--- config.mk ---
export PLATFORM = asap7
export DESIGN_NAME = wb_arbiter
export DESIGN_NICKNAME = d
export VERILOG_FILES = /design/src/rtl/wb_pkg.sv /design/src/rtl/wb_fifo.sv /design/src/rtl/wb_arbiter.sv
export SDC_FILE = /design/constraint.sdc
export NUM_CORES = 1
export LEC_CHECK = 0
export BUFFER_PORTS_ARGS = -buffer_cell BUFx2_ASAP7_75t_R
export CAP_MARGIN = 30
export CORE_UTILIZATION = 53
export CORNER = TC
export CTS_CLUSTER_DIAMETER = 5
export DETAILED_ROUTE_END_ITERATION = 6
export PLACE_DENSITY_LB_ADDON = 0.15
export SYNTH_ARGS = -nofsm -noshare
export SYNTH_HDL_FRONTEND = slang
export SYNTH_SLANG_ARGS = --single-unit
--- constraint.sdc ---
# times in ps, capacitances in fF
create_clock -name clk -period 610 [get_ports clk]
set_input_delay 30.5 -clock clk [delete_from_list [all_inputs] [get_ports clk]]
set_output_delay 30.5 -clock clk [all_outputs]
set_load 3 [all_outputs]
--- src/rtl/wb_pkg.sv ---
// Shared types and defaults for the write-back arbiter slice.
package wb_pkg;

  localparam int unsigned DATA_W  = 64;
  localparam int unsigned REG_AW  = 5;
  localparam int unsigned XZR_IDX = 31;

  typedef enum logic [1:0] {
    SEL_NONE = 2'd0,
    SEL_MEM  = 2'd1,
    SEL_ALU  = 2'd2
  } sel_t;

endpackage

--- src/rtl/wb_fifo.sv ---
// ALU result FIFO with per-entry valid bits, in-place squash by destination
// register, and a per-entry match vector for hazard lookups.
module wb_fifo #(
  parameter int unsigned DATA_W = 64,
  parameter int unsigned REG_AW = 5,
  parameter int unsigned QDEPTH = 2
) (
  input  logic              clk,
  input  logic              rst,
  input  logic              i_push,
  input  logic [REG_AW-1:0] i_push_rd,
  input  logic [DATA_W-1:0] i_push_data,
  input  logic              i_pop,
  input  logic              i_squash,
  input  logic [REG_AW-1:0] i_squash_rd,
  input  logic [REG_AW-1:0] i_chk_rd,
  output logic              o_head_vld,
  output logic [REG_AW-1:0] o_head_rd,
  output logic [DATA_W-1:0] o_head_data,
  output logic              o_empty,
  output logic              o_full,
  output logic [QDEPTH-1:0] o_match
);

  localparam int unsigned PW = $clog2(QDEPTH);

  logic [PW:0]       r_wptr;
  logic [PW:0]       r_rptr;
  logic [QDEPTH-1:0] r_vld;
  logic [DATA_W-1:0] r_data [QDEPTH];
  logic [REG_AW-1:0] r_rd   [QDEPTH];

  logic [PW-1:0] w_widx;
  logic [PW-1:0] w_ridx;

  assign w_widx = r_wptr[PW-1:0];
  assign w_ridx = r_rptr[PW-1:0];

  assign o_empty = (r_wptr == r_rptr);
  assign o_full  = (r_wptr[PW] != r_rptr[PW]) && (w_widx == w_ridx);

  assign o_head_vld  = r_vld[w_ridx];
  assign o_head_rd   = r_rd[w_ridx];
  assign o_head_data = r_data[w_ridx];

  // Payload needs no reset: valid bits alone decide whether an entry counts.
  always_ff @(posedge clk) begin
    if (i_push) begin
      r_data[w_widx] <= i_push_data;
      r_rd[w_widx]   <= i_push_rd;
    end
  end

  // Squash is applied first so a same-cycle push into the free slot survives.
  always_ff @(posedge clk or posedge rst) begin
    if (rst) begin
      r_wptr <= '0;
      r_rptr <= '0;
      r_vld  <= '0;
    end else begin
      for (int unsigned i = 0; i < QDEPTH; i++) begin
        if (i_squash && r_vld[i] && (r_rd[i] == i_squash_rd)) begin
          r_vld[i] <= 1'b0;
        end
      end
      if (i_pop) begin
        r_vld[w_ridx] <= 1'b0;
        r_rptr        <= r_rptr + (PW+1)'(1);
      end
      if (i_push) begin
        r_vld[w_widx] <= 1'b1;
        r_wptr        <= r_wptr + (PW+1)'(1);
      end
    end
  end

  always_comb begin
    o_match = '0;
    for (int unsigned i = 0; i < QDEPTH; i++) begin
      o_match[i] = r_vld[i] && (r_rd[i] == i_chk_rd);
    end
  end

  // Unoccupied slots always hold vld=0, so the match vector needs no range test.
  a_no_pop_empty : assert property (@(posedge clk) disable iff (rst) i_pop |-> !o_empty);
  a_no_push_full : assert property (@(posedge clk) disable iff (rst) i_push |-> !o_full);

endmodule

--- src/rtl/wb_arbiter.sv ---
// Register-file write-port arbiter: load returns always win, ALU results are
// queued and drained on idle cycles; also answers pending-write queries.
module wb_arbiter #(
  parameter int unsigned DATA_W = wb_pkg::DATA_W,
  parameter int unsigned REG_AW = wb_pkg::REG_AW,
  parameter int unsigned QDEPTH = 2,
  parameter int unsigned CNT_W  = 16
) (
  input  logic              clk,
  input  logic              reset,
  input  logic              alu_valid,
  output logic              alu_ready,
  input  logic [DATA_W-1:0] alu_result,
  input  logic [REG_AW-1:0] alu_rd,
  input  logic              mem_valid,
  input  logic [DATA_W-1:0] mem_data,
  input  logic [REG_AW-1:0] mem_rd,
  input  logic [REG_AW-1:0] chk_rd,
  output logic              chk_hit,
  output logic              MemtoReg,
  output logic              RegWrite,
  output logic [REG_AW-1:0] WriteReg,
  output logic [DATA_W-1:0] WriteData,
  output logic [CNT_W-1:0]  stall_cnt
);

  import wb_pkg::*;

  localparam logic [REG_AW-1:0] XZR = REG_AW'(XZR_IDX);

  logic              w_empty;
  logic              w_full;
  logic              w_push;
  logic              w_pop;
  logic              w_head_vld;
  logic [REG_AW-1:0] w_head_rd;
  logic [DATA_W-1:0] w_head_data;
  logic [QDEPTH-1:0] w_match;
  sel_t              w_sel;

  logic              r_memtoreg;
  logic              r_regwrite;
  logic [REG_AW-1:0] r_writereg;
  logic [DATA_W-1:0] r_writedata;
  logic [CNT_W-1:0]  r_stall_cnt;

  assign alu_ready = !w_full;
  // Writes to the zero register are dropped before they take a FIFO slot.
  assign w_push    = alu_valid && !w_full && (alu_rd != XZR);
  assign w_pop     = (w_sel == SEL_ALU);

  always_comb begin
    w_sel = SEL_NONE;
    if (mem_valid) begin
      w_sel = SEL_MEM;
    end else if (!w_empty) begin
      w_sel = SEL_ALU;
    end
  end

  wb_fifo #(
    .DATA_W(DATA_W),
    .REG_AW(REG_AW),
    .QDEPTH(QDEPTH)
  ) u_fifo (
    .clk        (clk),
    .rst        (reset),
    .i_push     (w_push),
    .i_push_rd  (alu_rd),
    .i_push_data(alu_result),
    .i_pop      (w_pop),
    .i_squash   (mem_valid),
    .i_squash_rd(mem_rd),
    .i_chk_rd   (chk_rd),
    .o_head_vld (w_head_vld),
    .o_head_rd  (w_head_rd),
    .o_head_data(w_head_data),
    .o_empty    (w_empty),
    .o_full     (w_full),
    .o_match    (w_match)
  );

  always_ff @(posedge clk or posedge reset) begin
    if (reset) begin
      r_memtoreg  <= 1'b0;
      r_regwrite  <= 1'b0;
      r_writereg  <= '0;
      r_writedata <= '0;
    end else begin
      unique case (w_sel)
        SEL_MEM: begin
          r_memtoreg  <= 1'b1;
          r_regwrite  <= (mem_rd != XZR);
          r_writereg  <= mem_rd;
          r_writedata <= mem_data;
        end
        SEL_ALU: begin
          // A squashed head is consumed here but never reaches the register file.
          r_memtoreg  <= 1'b0;
          r_regwrite  <= w_head_vld && (w_head_rd != XZR);
          r_writereg  <= w_head_rd;
          r_writedata <= w_head_data;
        end
        default: begin
          r_regwrite  <= 1'b0;
        end
      endcase
    end
  end

  always_ff @(posedge clk or posedge reset) begin
    if (reset) begin
      r_stall_cnt <= '0;
    end else if (alu_valid && w_full && (r_stall_cnt != '1)) begin
      r_stall_cnt <= r_stall_cnt + CNT_W'(1);
    end
  end

  assign chk_hit = (chk_rd != XZR) &&
                   ((|w_match) ||
                    (r_regwrite && (r_writereg == chk_rd)) ||
                    (mem_valid && (mem_rd == chk_rd)));

  assign MemtoReg  = r_memtoreg;
  assign RegWrite  = r_regwrite;
  assign WriteReg  = r_writereg;
  assign WriteData = r_writedata;
  assign stall_cnt = r_stall_cnt;

endmodule

# Word-level counts from Yosys, hierarchy flattened
# Memories as Yosys holds them, arrays and structs flattened.
# Cells that the tools add are included.
totals:
  n_memories: 2
  ram_bits: 138
  register_bits: 93
op_classes:
  add_sub_neg: 3
  mux: 18
  magnitude_cmp: 4
  n_eq_ne: 16
  bitwise_logic: 3
  n_reduce_logical: 22
mem_list:
  columns: ["memory", "depth", "word_bits", "rd", "rd_ports_with_merged_regs", "wr", "line_no", "source"]
  rows:
  - ["u_fifo.r_data", 2, 64, 1, 0, 1, "wb_fifo.sv:30", "logic [DATA_W-1:0] r_data [QDEPTH];"]
  - ["u_fifo.r_rd", 2, 5, 3, 0, 1, "wb_fifo.sv:31", "logic [REG_AW-1:0] r_rd [QDEPTH];"]
op_table:
  columns: ["operator", "count"]
  rows:
  - ["$pmux 64 s2", 1]
  - ["$eq 5x5->1", 6]
  - ["$ne 5x5->1 const B", 4]
  - ["$logic_and 1x1->1", 17]
  - ["$add 16x1->16 const B", 1]
  - ["$ne 16x16->1 const B", 1]
  - ["$pmux 5 s2", 1]
  - ["$mux 1", 8]
  - ["$mux 2", 4]
  - ["$add 2x1->2 const B", 2]
  - ["$lt 1x2->1 const B", 2]
  - ["$pmux 1 s2", 2]
  - ["$and 2x2->2", 1]
  - ["$demux 1 s1", 2]
  - ["$eq 2x1->1 const B", 1]
  - ["$eq 2x2->1", 1]
  - ["$eq 2x2->1 const B", 1]
  - ["$ge 1x1->1 const B", 2]
  - ["$logic_or 1x1->1", 2]
  - ["$not 2->2", 1]
  - ["$or 2x2->2", 1]
  - ["$reduce_bool 2->1", 1]
  - ["$reduce_or 2->1", 1]
  - ["$eq 1x1->1", 1]
  - ["other kinds (2)", 2]

# Depth between registers and ports, before layout
# Gate-level depths: netlist of the first run.
logic_depth:
  depth_word: 9
  ltp_mapped: 8

# Hierarchy
# A second synthesis of the first run with hierarchy kept.
unflattened:
  hier_cells: 1282
  hier_area_um2: 166.474
modules_own_cells:
  columns: ["mod", "cells_each", "area_per_inst_um2", "instances", "seq_area_each_um2"]
  rows:
  - ["wb_fifo", 656, 90.804, 1, 42.515]
  - ["wb_arbiter", 626, 75.670, 1, 32.980]

# Worst setup path after synthesis of the first run
# Ideal clock, no wire load.
synth_path:
  path_kind: "reg2reg"
  startpoint: "register u_fifo.r_wptr[0]"
  endpoint: "register u_fifo.r_wptr[1]"
  setup_ps: 18.9
  path_buffers: 3
  t_required_ps: 591.1
  arrival_time_ps: 275.9
  period_less_slack_ps: 294.8
  path_stages_with_launch: 8
  slack_ps: 315.2
  cell_sequence: "DFFASRHQNx1 XNOR2x1 AO21x1 OR3x1 BUFx2 BUFx6f BUFx12f XOR2x2"
synth_between:
  elab_chain_len: 5
  word_cells_on_any_way: 6
  classes_between: "add/sub (1); eq/ne (1); reduce/logical (4)"
synth_lines:
  columns: ["element", "line_no", "source"]
  rows:
  - ["from (decl)", "wb_fifo.sv:27", "logic [PW:0] r_wptr;"]
  - ["from (signal assigned)", "wb_fifo.sv:72", "r_wptr <= r_wptr + (PW+1)'(1);"]
  - ["$eq 1x1->1", "wb_fifo.sv:40", "assign o_full = (r_wptr[PW] != r_rptr[PW]) && (w_widx == w_ridx);"]
  - ["$logic_and 1x1->1", "wb_fifo.sv:40", null]
  - ["$logic_not 1->1", "wb_arbiter.sv:49", "assign w_push = alu_valid && !w_full && (alu_rd != XZR);"]
  - ["$logic_and 1x1->1 (2 in series)", "wb_arbiter.sv:49", null]
# Parallel ways exist; a longest one is shown, timed or not.
# A chain may end at the register's enable or synchronous reset.

# Worst setup path after layout of the first run
layout_path:
  startpoint: "register u_fifo.r_rptr[0]"
  endpoint: "memory u_fifo.r_data[0][52]"
layout_between:
  elab_chain_len: 7
layout_lines:
  columns: ["element", "line_no", "source"]
  rows:
  - ["from (decl)", "wb_fifo.sv:28", "logic [PW:0] r_rptr;"]
  - ["from (signal assigned)", "wb_fifo.sv:68", "r_rptr <= r_rptr + (PW+1)'(1);"]
  - ["$eq 1x1->1", "wb_fifo.sv:40", null]
  - ["$logic_and 1x1->1", "wb_fifo.sv:40", null]
  - ["$logic_not 1->1", "wb_arbiter.sv:49", null]
  - ["$logic_and 1x1->1 (2 in series)", "wb_arbiter.sv:49", null]
  - ["$mux 1", "wb_fifo.sv:48", "if (i_push) begin"]
  - ["$mux 1 (implied by the code)", "wb_fifo.sv:49", "r_data[w_widx] <= i_push_data;"]
  - ["to (decl)", "wb_fifo.sv:30", null]
# No other way between the ends.

==> out/summary.md, run 1 <==
For the total count of max-transition violations in the final report, the log shows 0. Yosys attributes the largest share of cell area to DFFHQNx1 26%, DFFASRHQNx1 23%, AO21x1 8.0%, AO222x2 7.1%, INVx1 6.2%. The die is 19.2 microns tall. The number of remaining DRC errors is 0. In the final layout, the multi-input gates occupy 64.7 sq um.

The clock-pin transition on the worst setup and hold timing paths came out at 16 ps. The cell type of the slowest stage on the worst timing path is DFFASRHQNx1. Share of flip-flops with an asynchronous set or reset: 0.403. After detailed routing, the total wire length is 4.01 mm.

In this run the static leakage power is 0.169 uW. Synthesis handed over a netlist of 1136 instances. The portion of the post-synthesis area used by sequential elements was 0.483. The nature of the critical path startpoint was a register. Setup repair after global routing left no endpoint under its margin. The number of antenna repair diodes is 0.

The logs give 7.84 ps for the worst setup skew after layout and 0 for the number of setup violations in the final report. For the antenna violation net count after detailed routing, the log shows 0. The worst hold path class was input port to register. Total routing usage reported by global routing: 0.116. After routing, the total negative slack on setup checks comes to 0 ps.

At the end of routability-driven placement, the weighted congestion stood at 0.561. The worst hold path terminates at WriteData[15]$_DFFE_PP0P_. Based on the critical path, the design can be clocked at up to 2.41 GHz. The tools report the hold path startpoint as mem_data[15]. Summed over all nets, the half-perimeter wirelength after detailed placement is 2.19 mm. The flow ran to the end, and the final reports show no timing, DRC or antenna violations. The footprint of the flip-flops and latches is 75.5 sq um, and the initial standard-cell utilization of the core is 0.537. The tools report the number of nets in the finished design as 2090. After floorplanning, the core was divided into 63 placement rows.

The tools report the first-pass GRT wire length as 5.68 mm. The H-tree depth reported by CTS came out at 1. The count of port buffers added during placement was 235; the data arrival time at the worst-slack endpoint was 514 ps. In this run, distinct cell masters in the synthesized netlist total 32.

For this design the top-level I/O count stands at 236. The first detailed-routing pass took 4 iterations. Worst reg2reg path startpoint: u_fifo.r_rptr[0]$_DFFE_PP0P_.

The die covers 367 sq um. The critical path goes through BUFx3 -> XNOR2x1 -> NAND2x2 -> AND4x1 -> BUFx3 -> BUFx24 -> NOR2x1 -> AO21x1 -> BUFx2. The synthesized flop and latch total came out at 231.

The worst reg2reg path endpoint was u_fifo.r_data[0][52]$_DFFE_PP_. For this block, the initial DRC count from the detailed router was 348. The tools report the setup slack of the most critical reg-to-reg path as 194 ps. The final route contains 13500 vias. The mean number of vias per cell came out at 6.44. The tools report the worst-case headroom to the max-slew limit as 0.263. The cell accounting for the most synthesized area was DFFHQNx1. The number of global-route vias before repair was 11900; the number of cells on the worst reg-to-reg path was 9. TritonCTS built the clock tree. Max-cap check violation count: 0. Cell with the most instances after synthesis: INVx1.

The total clock buffers created by CTS is 31. By count the netlist is led by 221 x INVx1, 142 x AO21x1, 138 x DFFHQNx1. The number of warnings printed during yosys synthesis was 1.

The average footprint of a synthesized cell is 0.138 sq um. Clock latency on the worst-skew pair, taken at its later pin, is 102 ps. The post-cts repair resize count was 0; the total power per unit cell area was 12400 nW/um^2.

The tools report the maximum number of pins on one net before global-route repair as 85. The final hold violation count is 0. The residual overflow from global routing was 0; the maximum clock insertion buffer count was 3.

The ratio of cells with drive above 1 in the final layout came out at 0.540. The width of the chip was 19.2 microns. By instance count, the cell type seen most on the critical path is BUFx3. The run gives 231 as the total number of clock tree sinks.

The tools report the worst ir drop on vdd as 0.00604 V. In this run the cell area of the synthesized design comes to 156 sq um. Core footprint: 291 sq um. The endpoint kind of the worst setup timing path is a register. After detailed routing, the average wire length per cell comes to 1.91 microns. Worst stage delay on the critical path: 61 ps. The run gives 708 ps as the required time of the worst setup path. Top cell type's share of synthesized area: 0.258. After detailed placement, the design holds a cell count of 1531. The count of cells in the finished layout, fillers not included, comes to 2094. Type of the worst setup path: register to register. Counting instances, the worst hold path has a depth of 6. At the pin with the least slew margin, the transition time is 236 ps.

The root buffer selected by CTS was BUFx4. The smallest clock period supported by the final layout is computed as 416 ps. Ratio of final minimum period to clock period: 0.681.

Layout overhead on the synthesized area: 41.9%. Along the worst path, the maximum fanout reaches 41. Commonest register cell after synthesis: DFFHQNx1. Counting the fill cells in the layout gives 1345.
## layer usage
metal | wire, microns | part of all wire | track usage
M7 | 0 | 0 | 0
M6 | 0 | 0 | 0
M5 | 164 | 0.041 | 0.0301
M4 | 435 | 0.11 | 0.0310
M3 | 2020 | 0.50 | 0.241
M2 | 1390 | 0.35 | 0.266
## stage by stage
step / hold WS (ps) / cell area (sq um) / worst slack [ps] / total power, uW / utilization
after CTS: -37.9 / 208 / 197 / 2700 / 0.715
final: 2.10 / 222 / 194 / 2750 / 0.761
after floorplan: 38.7 / 160 / 315 / 2010 / -
after global placement: 57.0 / 176 / 209 / 2160 / 0.604
after global routing: -0.525 / 222 / 187 / 2830 / 0.761
after detailed placement: 57.2 / 176 / 203 / 2180 / 0.606
## worst max-delay path by stage
stage                            startpoint                             end  slack [ps]  depth (start not counted)
2_1_floorplan  u_fifo.r_wptr[0]$_DFFE_PP0P_    u_fifo.r_wptr[1]$_DFFE_PP0P_         315                          7
3_3_place_gp   u_fifo.r_rptr[0]$_DFFE_PP0P_       WriteData[39]$_DFFE_PP0P_         209                          6
3_5_place_dp   u_fifo.r_rptr[0]$_DFFE_PP0P_       WriteData[32]$_DFFE_PP0P_         203                          6
4_1_cts        u_fifo.r_rptr[0]$_DFFE_PP0P_       WriteData[63]$_DFFE_PP0P_         197                          6
5_1_grt        u_fifo.r_rptr[0]$_DFFE_PP0P_       WriteData[22]$_DFFE_PP0P_         187                          6
6_report       u_fifo.r_rptr[0]$_DFFE_PP0P_  u_fifo.r_data[0][52]$_DFFE_PP_         194                          9
## logic make-up (layout without fill, tap and decap cells)
| family | after synthesis | in the layout | share of synthesized area |
|---|---|---|---|
| buf+inv | 291 | 1031 | 0.102 |
| other cells | 1 | 93 | 0.000280 |
| xor+xnor | 44 | 44 | 0.0456 |
| simple gates | 269 | 269 | 0.153 |
| compound gates | 300 | 300 | 0.216 |
| flops | 231 | 231 | 0.483 |
## registers in the layout, summed over array words and instances, names as in the netlist
| name | count |
|---|---|
| u_fifo.r_data | 128 |
| WriteData | 64 |
| stall_cnt | 16 |
| u_fifo.r_rd | 10 |
| WriteReg | 5 |
| u_fifo.r_rptr | 2 |
| u_fifo.r_vld | 2 |
| u_fifo.r_wptr | 2 |
| MemtoReg | 1 |
| RegWrite | 1 |
## cell usage in the layout (no fill, tap or decap), types with 6 or more instances in the layout
cell / count
OR4x1: 10
INVx3: 6
BUFx8: 29
AOI21x1: 7
AND2x2: 72
NOR2x1: 83
XOR2x2: 13
OR3x1: 14
TIEHIx1: 93
DFFHQNx1: 138
AO222x2: 63
OA21x2: 72
INVx1: 219
AND4x1: 6
DFFASRHQNx1: 93
NAND2x1: 71
AO21x1: 142
BUFx2: 747
AND3x1: 6
BUFx3: 8
XNOR2x2: 26
## critical path: cells and delay by family (launching register included)
kind                   cells  cell delay (ps)
buffers and inverters      4              170
AND/OR/NAND/NOR            3               80
flip-flops                 1               61
XOR/XNOR                   1               45
AO/OA/AOI/OAI              1               26
## layout make-up
cell class,count,share of cell area
multi-input combinational,613,0.292
tie,93,0.0184
clock buffer,47,0.0326
timing repair buffer,752,0.250
inverter,221,0.0438
clock inverter,11,0.00559
tap,126,0.0166
sequential,231,0.341
## power by group
part,internal [uW],switching [uW],leakage (uW),total [uW]
sequential,833,161,0.0488,993
clock,232,180,0.0109,412
combinational,723,621,0.110,1340
## repair_timing
item                      in CTS  in global routing
hold buffers                 319                186
setup buffers                  0                  0
hold endpoints to repair     249                 82
No activity file was read; power rests on OpenSTA's default activity.
==> run 2, diff against run 1 <==
clock period = 410 ps   (was 610 ps; I/O delays follow)
==> run 2 against run 1 <==
Net effect:
- clock skew down 1.3 ps
- power up 55%
- global-route usage is 0.17 points higher
- sequential cell count stayed put
- die area is the same
- wire length increased by 2.8%
- worst hold slack improved by 1.4 ps
- maximum frequency grew 16%
- utilization rose by 2.2 points
- sequential power up 49%
- critical path type unchanged
==> out/summary.md, run 2 (synthesis results as in run 1) <==
The final setup TNS is 0 ps (unchanged), and the layout filler cell count is 1234 (-8.3%). For the via total after detailed routing, the log shows 13700 (+1.7%). The final period demand of the worst path is 359 ps (-56.5 ps), and the die span in y is 19.2 microns (unchanged).

Mean number of vias per cell: 6.39 (-0.88%). The critical path goes through XNOR2x1 -> AO21x1 -> OR3x1 -> BUFx10 -> NAND2x1 -> OA21x2. More flip-flops sit in one register than any other, and that register is u_fifo.r_data. For the residual overflow from global routing, the log shows 0 (unchanged).

The ratio of final minimum period to clock period came out at 0.876 (+0.195). The total count of max-transition violations in the final report was 0 (unchanged). The nature of the critical path startpoint is a register. The first-iteration detailed-routing DRC count came out at 260 (-25%). The tools report the H-tree depth reported by CTS as 2 (+1). The run gives 0 (unchanged) as the antenna violation net count after detailed routing.

The number of iterations in the first detailed-routing pass came out at 4 (unchanged). The wire length the detailed router placed on M2 is 1.39 mm (+0.22%), and the weighted congestion reported at the end of routability-driven placement is 0.548 (-2.4%). The sum of routed wire length over all layers came out at 4.12 mm (+2.8%). Setup repair after global routing left no endpoint under its margin.

The flow ran to the end, and the final reports show no timing, DRC or antenna violations. The ratio of cells with drive above 1 in the final layout is 0.553 (+0.0125). The run gives 291 sq um (unchanged) as the core footprint. The total clock buffers created by CTS is 35 (+13%). The number of global-route vias before repair was 12200 (+2.3%). The number of rows in the core area was 63 (unchanged); the maximum number of pins on one net before global-route repair was 87 (+2.4%).

The tools report the cell count after placement as 1532 (+0.065%). The run gives 3 (unchanged) as the maximum clock insertion buffer count. The top layer used by detailed routing is M5. The count of port buffers added during placement came out at 235 (unchanged). The logs give 236 (unchanged) for the number of top-level pins and 0 (unchanged) for the number of remaining DRC errors. The data arrival time at the worst-slack endpoint was 438 ps (-76 ps); the flip-flop count of the largest register, all copies and words added was 128 (unchanged). The slew at the pin closest to its max-slew limit was 174 ps (-62.1 ps). The top cell types in the final layout, fill and taps aside, are 792 x BUFx2, 219 x INVx1, 142 x AO21x1, 138 x DFFHQNx1. The tools report the total routing usage reported by global routing as 0.118 (+0.00170).

The final hold violation count was 0 (unchanged); the number of setup violations in the final report was 0 (unchanged). The total length of routed M3 wires is 2.10 mm (+4.2%), and the worst ir drop on vdd is 0.0121 V (+100%). The tools report the total number of clock tree sinks as 231 (unchanged).

For the die area, the log shows 367 sq um (unchanged). The layout overhead on the synthesized area was 45.9%. The detailed-route wire length per cell is 1.92 microns (+0.19%).

The total power per unit cell area is 18700 nW/um^2 (+51%). The worst hold path class was input port to register. The clock-pin transition on the worst setup and hold timing paths is 16 ps (about the same).

The initial standard-cell utilization of the core is 0.537 (unchanged), and the maximum fanout count along the critical path is 86 (+110%). The M4 wire length is 458 microns (+5.3%). Max-cap check violation count: 0 (unchanged). The cell sitting at the root of the clock tree is a BUFx4. For the first-pass GRT wire length, the log shows 5.74 mm (+1.1%).

The slowest stage of the critical path is the DFFASRHQNx1 cell. Worst hold slack across all endpoints: 3.54 ps (+1.43 ps). The non-filler instance count after layout was 2149 (+2.6%). TritonCTS built the clock tree. Clock network latency to the later pin of the worst-skew pair: 93 ps (-9 ps).

The worst stage delay on the critical path came out at 77 ps (+16 ps). The logs give 0 (unchanged) for the number of antenna repair diodes and 0.457 (+0.194) for the worst-case headroom to the max-slew limit. For the required time of the worst setup path, the log shows 488 ps (-220 ps). The worst setup skew after layout came out at 6.55 ps (-1.29 ps). The worst setup path is of the register to register kind. The tools report the half-perimeter wire length after placement as 2.23 mm (+1.5%). The leakage power was 0.177 uW (+4.6%); the number of nets in the finished design was 2143 (+2.5%). The width of the chip is 19.2 microns (unchanged), and the maximum achievable frequency is 2.78 GHz (+16%).

The library cell used most frequently in the layout, excluding fill and tap cells, is BUFx2. The worst setup path is captured at a register.
-- run 2: changes by cell type in the layout (fill, tap and decap cells not counted), sizes merged --
cell and delta:
INV -3, BUF +58
-- run 2: where the power goes --
| group | switching [uW] | internal, uW | leakage, uW |
|---|---|---|---|
| combinational | 932 | 1090 | 0.113 |
| clock | 276 | 488 | 0.0148 |
| sequential | 241 | 1240 | 0.0488 |
| total | 1450 | 2820 | 0.177 |
-- run 2: path summary, 6_finish.rpt --
| kind | startpoint | to | slack (ps) | cells past startpoint |
|---|---|---|---|---|
| max | u_fifo.r_rptr[0]$_DFFE_PP0P_ | u_fifo.r_data[1][42]$_DFFE_PP_ | 51 | 6 |
| min | mem_rd[2] | WriteReg[2]$_DFFE_PP0P_ | 4 | 4 |
| max reg2reg | u_fifo.r_rptr[0]$_DFFE_PP0P_ | u_fifo.r_data[1][42]$_DFFE_PP_ | 51 | 6 |
| min reg2reg | u_fifo.r_data[1][20]$_DFFE_PP_ | u_fifo.r_data[1][20]$_DFFE_PP_ | 65 | 2 |
| max in group asynchronous | reset | WriteData[6]$_DFFE_PP0P_ | 313 | 8 |
| min in group asynchronous | reset | WriteData[40]$_DFFE_PP0P_ | 23 | 7 |
-- run 2: repair_timing --
item / in CTS / in global routing
endpoints found under the hold margin: 275 / 140
setup buffers: 0 / 0
hold buffers: 322 / 230
setup endpoints to repair: 0 / 0
gates resized for setup: 0 / 0
-- run 2: final cells by class --
type / instances / area [sq um] / share of cell area
sequential: 231 / 75.5 / 0.331
multi-input combinational: 613 / 64.7 / 0.284
tie: 93 / 4.07 / 0.0178
inverter: 221 / 9.71 / 0.0426
tap: 126 / 3.67 / 0.0161
clock inverter: 8 / 0.875 / 0.00384
clock buffer: 56 / 10.0 / 0.0440
timing repair buffer: 801 / 59.4 / 0.261
-- run 2: stage by stage --
step / power, uW / worst slack [ps] / cell area [sq um] / util
floorplan: 2990 / 115 / 160 / -
global placement: 3210 / 92.2 / 176 / 0.606
detailed placement: 3230 / 86.2 / 176 / 0.606
CTS: 4160 / 54.0 / 211 / 0.724
global route: 4390 / 41.8 / 228 / 0.783
finish: 4270 / 50.9 / 228 / 0.783
-- run 2: per-layer routing --
| metal | vias up | global-route usage |
|---|---|---|
| M7 | - | 0 |
| M6 | 0 | 0 |
| M5 | 0 | 0.0319 |
| M4 | 183 | 0.0390 |
| M3 | 1001 | 0.245 |
| M2 | 7211 | 0.260 |
| M1 | 5329 | - |
-- run 2: critical path: cells and delay by family (launching register included) --
kind,cells,cell delay [ps]
XOR/XNOR,1,44
AO/OA/AOI/OAI,2,60
flip-flops,1,77
AND/OR/NAND/NOR,2,73
buffers and inverters,1,41
==> run 3, diff against run 2 <==
MAX_ROUTING_LAYER = M5   (was default)
RECOVER_POWER = 50   (was default)
==> run 3 against run 2 <==
Net effect:
- via count down 2.0%
- clock skew down 0.55 ps
- cell count down 1.7%
- worst hold slack better by 1.7 ps
- die area unchanged
- non-clock buffer count down 36
- sequential cell count unchanged
- combinational power about the same
- highest routed layer unchanged
- maximum frequency up 1.4%
- first-iteration DRC count up 26%
- largest power group unchanged
==> out/summary.md, run 3 (synthesis results as in run 1) <==
The flow ran to the end, and the final reports show no timing, DRC or antenna violations. The final hold violation count is 0 (unchanged). The tools report the core footprint as 291 sq um (unchanged). The worst ir drop on vdd is 0.0103 V (-15%), and the maximum number of pins on one net before global-route repair is 87 (unchanged).

Root buffer selected by CTS: BUFx4. The sum of routed wire length over all layers is 4.01 mm (-2.7%). The tools report the data arrival time at the worst-slack endpoint as 334 ps (-104 ps). The power share of the combinational group is 0.475 (about the same), and the total power per unit cell area is 18800 nW/um^2 (+0.48%). The weighted congestion reported at the end of routability-driven placement is 0.606 (+11%), and the final setup TNS is 0 ps (unchanged). The ratio of final minimum period to clock period was 0.864 (-0.0124); the max-cap check violation count was 0 (unchanged).

The maximum fanout count along the critical path was 5 (-94%). The number of global-route vias before repair came out at 12100 (-0.78%). TritonCTS built the clock tree. The total number of clock tree sinks is 231 (unchanged), and the power spent charging and discharging nets is 1430 uW (-1.1%). The tools report the critical path startpoint as u_fifo.r_rd[1][4]$_DFFE_PP_. The number of rows in the core area is 63 (unchanged), and the post-cts repair resize count is 0 (unchanged).

The total count of max-transition violations in the final report was 0 (unchanged). The tools report the number of setup violations in the final report as 0 (unchanged). The switching share of power is 0.340 (about the same). The die span in y came out at 19.2 microns (unchanged). The worst setup skew after layout was 5.99 ps (-0.555 ps); the required time of the worst setup path was 390 ps (-99 ps). The type of the worst setup path is register to primary output. The total clock buffers created by CTS is 35 (unchanged), and the leakage power is 0.173 uW (-2.4%). The logs give 0 (unchanged) for the residual overflow from global routing and 2.82 GHz (+1.4%) for the maximum achievable frequency.

In this run the critical register-to-register path is launched from u_fifo.r_rptr[0]$_DFFE_PP0P_. The tools report the worst reg2reg path endpoint as u_fifo.r_data[0][44]$_DFFE_PP_. The logs give 0 (unchanged) for the number of remaining DRC errors and 58 ps (+7 ps) for the setup slack of the most critical reg-to-reg path.

STA classifies the critical path startpoint as a register. The number of antenna repair diodes came out at 0 (unchanged). The flip-flop count of the largest register, all copies and words added came out at 128 (unchanged). Endpoint kind of the worst setup timing path: a primary output. The tools report the number of setup buffers added after CTS as 0 (unchanged). The initial standard-cell utilization of the core is 0.537 (unchanged).

Setup repair after global routing left no endpoint under its margin. The top cell types in the final layout, fill and taps aside, are 759 x BUFx2, 220 x INVx1, 142 x AO21x1, 138 x DFFHQNx1. The width of the chip works out to 19.2 microns (unchanged). The detailed-route wire length per cell came out at 1.90 microns (-1.0%). The layout overhead on the synthesized area is 43.6%, and the first-iteration detailed-routing DRC count is 327 (+26%). For the clock share of power, the log shows 0.174 (-0.005). The ratio of cells with drive above 1 in the final layout is 0.544 (-0.00884), and the internal power summed over all cells is 2790 uW (-1.1%). The run gives 1294 (+4.9%) as the layout filler cell count. The first-pass GRT wire length was 5.69 mm (-0.91%); the final period demand of the worst path was 354 ps (-5.07 ps). Total routing usage reported by global routing: 0.153 (+0.0347). The mean number of vias per cell was 6.37 (-0.25%). The number of nets in the finished design is 2107 (-1.7%), and the number of cells on the worst reg-to-reg path is 7 (+1). The count of port buffers added during placement was 235 (unchanged).

The library cell used most frequently in the layout, excluding fill and tap cells, is BUFx2. More flip-flops sit in one register than any other, and that register is u_fifo.r_data. The half-perimeter wire length after placement came out at 2.24 mm (+0.46%).

The clock-pin transition on the worst setup and hold timing paths works out to 16 ps (about the same). Final cell utilization of the core: 0.771 (-0.0124). The slew at the pin closest to its max-slew limit came out at 173 ps (-1.07 ps).

The tools report the H-tree depth reported by CTS as 2 (unchanged). The sequential power share is 0.351 (+0.004), and the number of top-level pins is 236 (unchanged). The area after detailed placement is 176 sq um (about the same), and the worst hold slack across all endpoints is 5.27 ps (+1.74 ps). The via total after detailed routing was 13500 (-2.0%); the clock network latency to the later pin of the worst-skew pair was 93 ps (about the same). For the die area, the log shows 367 sq um (unchanged).

The final design area excluding fillers is 224 sq um (-1.6%), and the number of iterations in the first detailed-routing pass is 4 (unchanged). The maximum clock insertion buffer count is 3 (unchanged), and the antenna violation net count after detailed routing is 0 (unchanged). The total power draw was 4220 uW (-1.1%); the worst-case headroom to the max-slew limit was 0.461 (+0.00335).

The most critical setup path has its endpoint at chk_hit. Worst hold path class: input port to register. The worst hold path stage count works out to 5 (+1).
==> run 3: changes by cell type in the layout (fill, tap and decap cells not counted), moves of 2 or more <==
cell / change
INVx3: -6
BUFx4f: +5
BUFx6f: -2
BUFx10: -5
INVx5: +2
BUFx2: -33
==> run 3: power groups by stage <==
| stage | clock network, uW | registers, uW | logic (uW) |
|---|---|---|---|
| 2_1_floorplan | 0 | 1460 | 1530 |
| 3_5_place_dp | 0 | 1490 | 1740 |
| 4_1_cts | 736 | 1470 | 1920 |
| 6_report | 733 | 1480 | 2000 |
| 3_3_place_gp | 0 | 1490 | 1720 |
| 5_1_grt | 759 | 1500 | 2090 |
==> run 3: final cells by class <==
cell class / instances / area [sq um] / share of cell area
Clock inverter: 5 / 0.685 / 0.00305
Tie cell: 93 / 4.07 / 0.0181
Clock buffer: 58 / 9.77 / 0.0435
Inverter: 221 / 9.68 / 0.0431
Timing Repair Buffer: 765 / 56.3 / 0.251
Multi-Input combinational cell: 613 / 64.7 / 0.288
Sequential cell: 231 / 75.5 / 0.336
Tap cell: 126 / 3.67 / 0.0164
==> run 3: stage by stage <==
stage | instances | setup slack (ps)
finish | 2112 | 56.0
global route | 2112 | 41.1
CTS | 1917 | 54.7
detailed placement | 1533 | 85.0
global placement | 1533 | 89.2
floorplan | 1228 | 115
==> run 3: worst min path at each step <==
stage / start / endpoint / slack (ps)
after floorplan: alu_result[23] / u_fifo.r_data[0][23]$_DFFE_PP_ / 29
after global placement: alu_result[0] / u_fifo.r_data[0][0]$_DFFE_PP_ / 47
after detailed placement: alu_result[1] / u_fifo.r_data[0][1]$_DFFE_PP_ / 47
after CTS: mem_data[35] / WriteData[35]$_DFFE_PP0P_ / -37
after global routing: mem_rd[0] / WriteReg[0]$_DFFE_PP0P_ / -0.04
final: alu_result[36] / u_fifo.r_data[1][36]$_DFFE_PP_ / 5
==> run 3: metal layers <==
layer,global-route usage,routed length [microns],vias to the layer above
M4,0.0306,447,179
M7,-,0,-
M5,0.0313,148,0
M1,-,-,5256
M3,0.238,2030,969
M6,-,0,0
M2,0.272,1380,7050
==> run 3: timing repair <==
item	4_1_cts	5_1_grt
hold buffers	321	194
hold endpoints to repair	275	127
setup endpoints to repair	0	0
==> run 3: critical path, cell delays in order (launching register included) <==
cell and delay (ps):
DFFHQNx1 72, XNOR2x2 44, OR4x1 37, OR3x1 29, AND4x1 21, NOR2x1 13, BUFx2 23
